## src/rtl/dmem_responder_pkg.sv

```systemverilog
// Shared types and constants for the data-memory responder.
package dmem_responder_pkg;

  // Responder control states.
  typedef enum logic [1:0] {
    IDLE = 2'd0,
    WAIT = 2'd1,
    RESP = 2'd2
  } state_t;

  localparam int DEPTH_DEF   = 64;
  localparam int LATENCY_DEF = 3;

  // Word index comes from addr[7:2].
  localparam int IDX_W = 6;

  // Wait counter must hold LATENCY-2 for LATENCY up to 15.
  localparam int CNT_W = 4;

endpackage

```

## src/rtl/dmem_array.sv

```systemverilog
// Word storage: synchronous write, registered read, no reset on contents.
module dmem_array
  import dmem_responder_pkg::*;
#(
  parameter int DEPTH = DEPTH_DEF
) (
  input  logic             clk,
  input  logic             en,
  input  logic             we,
  input  logic [IDX_W-1:0] idx,
  input  logic [31:0]      wdata,
  output logic [31:0]      rdata
);

  logic [31:0] mem [DEPTH];

  // One access per enable: store the word, or register it onto the read port.
  always_ff @(posedge clk) begin
    if (en) begin
      if (we) begin
        mem[idx] <= wdata;
      end else begin
        rdata <= mem[idx];
      end
    end
  end

endmodule

```

## src/rtl/dmem_responder.sv

```systemverilog
// Fixed-latency single-outstanding data-memory responder with error checking.
module dmem_responder
  import dmem_responder_pkg::*;
#(
  parameter int DEPTH   = DEPTH_DEF,
  parameter int LATENCY = LATENCY_DEF
) (
  input  logic        clk,
  input  logic        rst,
  input  logic        req_valid,
  output logic        req_ready,
  input  logic        req_write,
  input  logic [31:0] req_addr,
  input  logic [31:0] req_wdata,
  output logic        resp_valid,
  input  logic        resp_ready,
  output logic [31:0] resp_rdata,
  output logic        resp_err,
  output logic        busy
);

  localparam logic [29:0]      DEPTH_W = 30'(DEPTH);
  localparam logic [CNT_W-1:0] CNT_LD  = CNT_W'(LATENCY - 2);

  state_t            state, state_nxt;
  logic [CNT_W-1:0]  cnt, cnt_nxt;
  logic              enter_resp;

  logic              cap_write;
  logic [31:0]       cap_addr;
  logic [31:0]       cap_wdata;

  logic              acc_write;
  logic [31:0]       acc_addr;
  logic [31:0]       acc_wdata;
  logic              acc_err;

  logic              err_q;
  logic              load_q;
  logic [31:0]       arr_rdata;

  // With LATENCY=1 the storage access happens on the accept edge itself, so
  // the live request is used; otherwise the captured copy is used.
  always_comb begin
    acc_write = cap_write;
    acc_addr  = cap_addr;
    acc_wdata = cap_wdata;
    if (state == IDLE) begin
      acc_write = req_write;
      acc_addr  = req_addr;
      acc_wdata = req_wdata;
    end
    acc_err = (acc_addr[1:0] != 2'b00) || (acc_addr[31:2] >= DEPTH_W);
  end

  // State and wait-counter registers.
  always_ff @(posedge clk or posedge rst) begin
    if (rst) begin
      state <= IDLE;
      cnt   <= '0;
    end else begin
      state <= state_nxt;
      cnt   <= cnt_nxt;
    end
  end

  // Next-state logic; enter_resp marks the edge on which storage is accessed.
  always_comb begin
    state_nxt  = state;
    cnt_nxt    = cnt;
    enter_resp = 1'b0;
    req_ready  = 1'b0;
    case (state)
      IDLE: begin
        req_ready = 1'b1;
        if (req_valid) begin
          if (LATENCY == 1) begin
            state_nxt  = RESP;
            enter_resp = 1'b1;
          end else begin
            state_nxt = WAIT;
            cnt_nxt   = CNT_LD;
          end
        end
      end
      WAIT: begin
        if (cnt == '0) begin
          state_nxt  = RESP;
          enter_resp = 1'b1;
        end else begin
          cnt_nxt = cnt - CNT_W'(1);
        end
      end
      RESP: begin
        if (resp_ready) begin
          state_nxt = IDLE;
        end
      end
      default: state_nxt = IDLE;
    endcase
  end

  // Capture the request on accept so later req_* activity is ignored.
  always_ff @(posedge clk or posedge rst) begin
    if (rst) begin
      cap_write <= 1'b0;
      cap_addr  <= '0;
      cap_wdata <= '0;
    end else if (req_valid && req_ready) begin
      cap_write <= req_write;
      cap_addr  <= req_addr;
      cap_wdata <= req_wdata;
    end
  end

  // Response flags, fixed on entry to RESP and cleared on the handshake.
  always_ff @(posedge clk or posedge rst) begin
    if (rst) begin
      err_q  <= 1'b0;
      load_q <= 1'b0;
    end else if (enter_resp) begin
      err_q  <= acc_err;
      load_q <= !acc_write && !acc_err;
    end else if (state == RESP && resp_ready) begin
      err_q  <= 1'b0;
      load_q <= 1'b0;
    end
  end

  dmem_array #(
    .DEPTH (DEPTH)
  ) u_array (
    .clk   (clk),
    .en    (enter_resp && !acc_err),
    .we    (acc_write),
    .idx   (acc_addr[7:2]),
    .wdata (acc_wdata),
    .rdata (arr_rdata)
  );

  assign resp_valid = (state == RESP);
  assign resp_err   = (state == RESP) && err_q;
  assign resp_rdata = (state == RESP && load_q) ? arr_rdata : 32'h0;
  assign busy       = (state != IDLE);

endmodule

```

## config.mk

```make
export PLATFORM = asap7
export DESIGN_NAME = dmem_responder
export DESIGN_NICKNAME = d
export VERILOG_FILES = /design/src/rtl/dmem_responder_pkg.sv /design/src/rtl/dmem_array.sv /design/src/rtl/dmem_responder.sv
export SDC_FILE = /design/constraint.sdc
export NUM_CORES = 2
export LEC_CHECK = 0
export ABC_CLOCK_PERIOD_IN_PS = 650
export CELL_PAD_IN_SITES_DETAIL_PLACEMENT = 1
export CELL_PAD_IN_SITES_GLOBAL_PLACEMENT = 1
export CORE_MARGIN = 2
export CORE_UTILIZATION = 52
export CORNER = TC
export DETAILED_ROUTE_END_ITERATION = 7
export DONT_BUFFER_PORTS = 1
export PLACE_DENSITY = 0.92
export SYNTH_ARGS = -nofsm -noshare
export SYNTH_HDL_FRONTEND = slang
export SYNTH_HIERARCHICAL = 1
export SYNTH_MINIMUM_KEEP_SIZE = 0
export SYNTH_SLANG_ARGS = --single-unit
```

## constraint.sdc

```tcl
# times in ps, capacitances in fF
create_clock -name clk -period 650 [get_ports clk]
set_clock_uncertainty 5 [all_clocks]
set_input_delay 0 -clock clk [delete_from_list [all_inputs] [get_ports clk]]
set_output_delay 0 -clock clk [all_outputs]
set_load 1 [all_outputs]
```

==> impl_metrics.env <==
export IMPL_status="complete, but fails checks"
export IMPL_failed_checks="slew limit"
export IMPL_fin_area_um2=1470
export IMPL_die_height_um=55.8
export IMPL_synthArstFlopShare=0.0339
export IMPL_wl_per_cell_um=4.30
export IMPL_highest_layer="M7"
export IMPL_grt_pass1_wl_mm=65.0
export IMPL_fin_ws_ps=3.44
export IMPL_path_max_fanout=40
export IMPL_drcViolationCount=0
export IMPL_end_kind="flip-flop"
export IMPL_io_pins=105
export IMPL_cap_violations=0
export IMPL_io_buffer_count=0
export IMPL_rsz0062_at_grt="no"
export IMPL_synth_top_flop_cell="DFFHQNx1"
export IMPL_final_common_cell="AO21x1"
export IMPL_fin_nets=10400
export IMPL_synth_top_area_share=0.434
export IMPL_drt_wl_total_mm=47.2
export IMPL_ff_latch_area_um2=634
export IMPL_drive_gt1_frac=0.193
export IMPL_fmax_mhz=1550
export IMPL_die_x_um=55.8
export IMPL_relSlewSlack=-0.0676
export IMPL_cts_sinks=2153
export IMPL_htreeDepth=3
export IMPL_cts_clk_slew_worst_paths_ps=26
export IMPL_wl_m2_mm=12.8
export IMPL_instances_no_fill=11000
export IMPL_clock_latency_ps=118
export IMPL_hold_class="input port to flip-flop"
export IMPL_syn_instance_count=10200
export IMPL_path_class="flip-flop to flip-flop"
export IMPL_cts_path_max_buffers=3
export IMPL_finalSetupTns_ps=0
export IMPL_initial_core_util=0.523
export IMPL_gr_total_overflow=0
export IMPL_synth_top_area_cell="DFFHQNx1"
export IMPL_tightest_slew_ps=342
export IMPL_place_congestion=0.619
export IMPL_cp_start_kind="flip-flop"
export IMPL_placed_area_um2=1370
export IMPL_dpl_hpwl_mm=27.0
export IMPL_antennaDiodeCount=0
export IMPL_via_per_inst=9.56
export IMPL_ctsRootBufferMaster="BUFx16f"
export IMPL_gr_usage_all_layers=0.174
export IMPL_wl_m3_mm=22.8
export IMPL_finalCritPeriodShare=0.995
export IMPL_core_area_um2=2670
export IMPL_vias=105000
export IMPL_pre_cts_ws_ps=42.1
export IMPL_final_cell_mix="2205 x AO21x1, 2107 x NOR2x1, 2080 x DFFHQNx1"
export IMPL_ys_seq_area_frac=0.454
export IMPL_area_growth_pct=5.59
export IMPL_slew_viol_final=26
export IMPL_crit_required_ps=744
export IMPL_placed_cells=10200
export IMPL_fillers=16900
export IMPL_synth_area_top_cells="DFFHQNx1 43%, AO21x1 14%, NOR2x1 13%"
export IMPL_p_per_area_nw_per_um2=10400
export IMPL_finalPower_mw=15.3
export IMPL_ys_types=52
export IMPL_hold_viol=0
export IMPL_setup_violations=0
export IMPL_drtIter0Drc=2940
export IMPL_die_area_um2=3120
export IMPL_numCtsBuffers=109
export IMPL_reg2reg_depth=12
export IMPL_ys_ff_latch=2153
export IMPL_multi_input_area_um2=658
export IMPL_routed_wl_m4_mm=8.76
export IMPL_dr_pass1_iters=6
export IMPL_ant_nets=0
export IMPL_num_rows=191
export IMPL_syn_area_um2=1400
export IMPL_layout_min_cycle_time_ps=647
export IMPL_grt_pass1_vias=94700
export IMPL_syn_avg_cell_area_um2=0.136
export IMPL_crit_arrival_ps=741
export IMPL_peakVddDrop_uv=7340
export IMPL_p_leak_nw=1370
export IMPL_ys_warnings_count=33
export IMPL_min_path_cells=9
export IMPL_grt_max_degree=108
export IMPL_cts_tree="built"
-- cell families after synthesis --
group | count (synthesis) | synth area share
flops | 2153 | 0.454
other cells | 1 | 0.0000313
simple gates | 3115 | 0.199
buf+inv | 1449 | 0.0749
compound gates | 3517 | 0.272
-- Yosys cell counts, types with 3 or more instances --
master,instances
AO21x1,2205
NOR2x1,2107
DFFHQNx1,2080
BUFx2,711
OAI22x1,412
INVx1,374
NAND2x1,313
BUFx3,223
OR3x1,175
AND2x2,164
OA21x2,145
OA211x2,127
BUFx4f,119
OA31x2,116
AO221x1,112
OR4x1,108
AND4x1,89
OR2x2,83
OAI21x1,78
OA22x2,77
DFFASRHQNx1,73
AOI21x1,61
AO32x1,49
AND3x1,37
AO222x2,37
OA222x2,26
AO33x2,22
AO22x1,15
BUFx6f,15
OR5x1,12
AO31x2,10
OA33x2,10
NAND2x2,9
NAND3x1,6
AO211x2,5
AND5x1,4
AOI22x1,4
INVx2,3
-- area by class of cell --
| cell class | count | area share |
|---|---|---|
| clock buffer | 179 | 0.0396 |
| clock inverter | 26 | 0.00228 |
| inverter | 378 | 0.0114 |
| multi-input combinational | 6634 | 0.446 |
| sequential | 2153 | 0.430 |
| tap | 575 | 0.0114 |
| tie | 73 | 0.00217 |
| timing repair buffer | 951 | 0.0570 |
-- timing repair --
item	4_1_cts	5_1_grt
setup buffers	0	4
hold buffers	570	0
hold endpoints to repair	1569	0
endpoints found under the setup margin	0	52
-- power breakdown --
group | internal [mW] | switching (mW)
clock | 2.00 | 1.44
sequential | 4.00 | 0.0710
combinational | 2.80 | 4.98
total | 8.80 | 6.49
-- flip-flops by register name, indices dropped and copies added (netlist names), 2 cells and up --
name / count
state: 2
cap_wdata: 32
cap_addr: 32
u_array/mem: 2048
cnt: 4
u_array/rdata: 32
-- metrics by stage --
step                 util  hold slack [ps]
floorplan               -            -8.63
global placement    0.514            -6.54
detailed placement  0.514            -5.56
CTS                 0.552            0.159
global route        0.553             14.2
finish              0.553             24.6
-- final timing paths --
path                       slack, ps         startpoint            endpoint
max reg2reg                        3           state[0]  u_array/mem[46][2]
max in group asynchronous        519                rst         cap_addr[7]
min                               25       req_wdata[2]        cap_wdata[2]
max                                3           state[0]  u_array/mem[46][2]
min reg2reg                       58  u_array/rdata[12]   u_array/rdata[12]
min in group asynchronous         38                rst        cap_addr[17]
-- critical path: stages, from the launching register on --
cell and delay [ps]:
DFFASRHQNx1 83, BUFx3 36, NAND2x2 26, NAND2x1 18, OA21x2 46, BUFx3 42, AND2x4 44, AND2x2 71
BUFx3 50, AND4x1 41, BUFx3 68, NOR2x1 31, AO21x1 27
-- layer usage --
metal / vias up / global-route usage
M3: 10700 / 0.362
M7: - / 0.00145
M6: 10 / 0.0000592
M2: 57700 / 0.355
M5: 37 / 0.0602
M1: 35000 / -
M4: 1437 / 0.0741
Note: power is estimated with default switching activity, not from simulation.
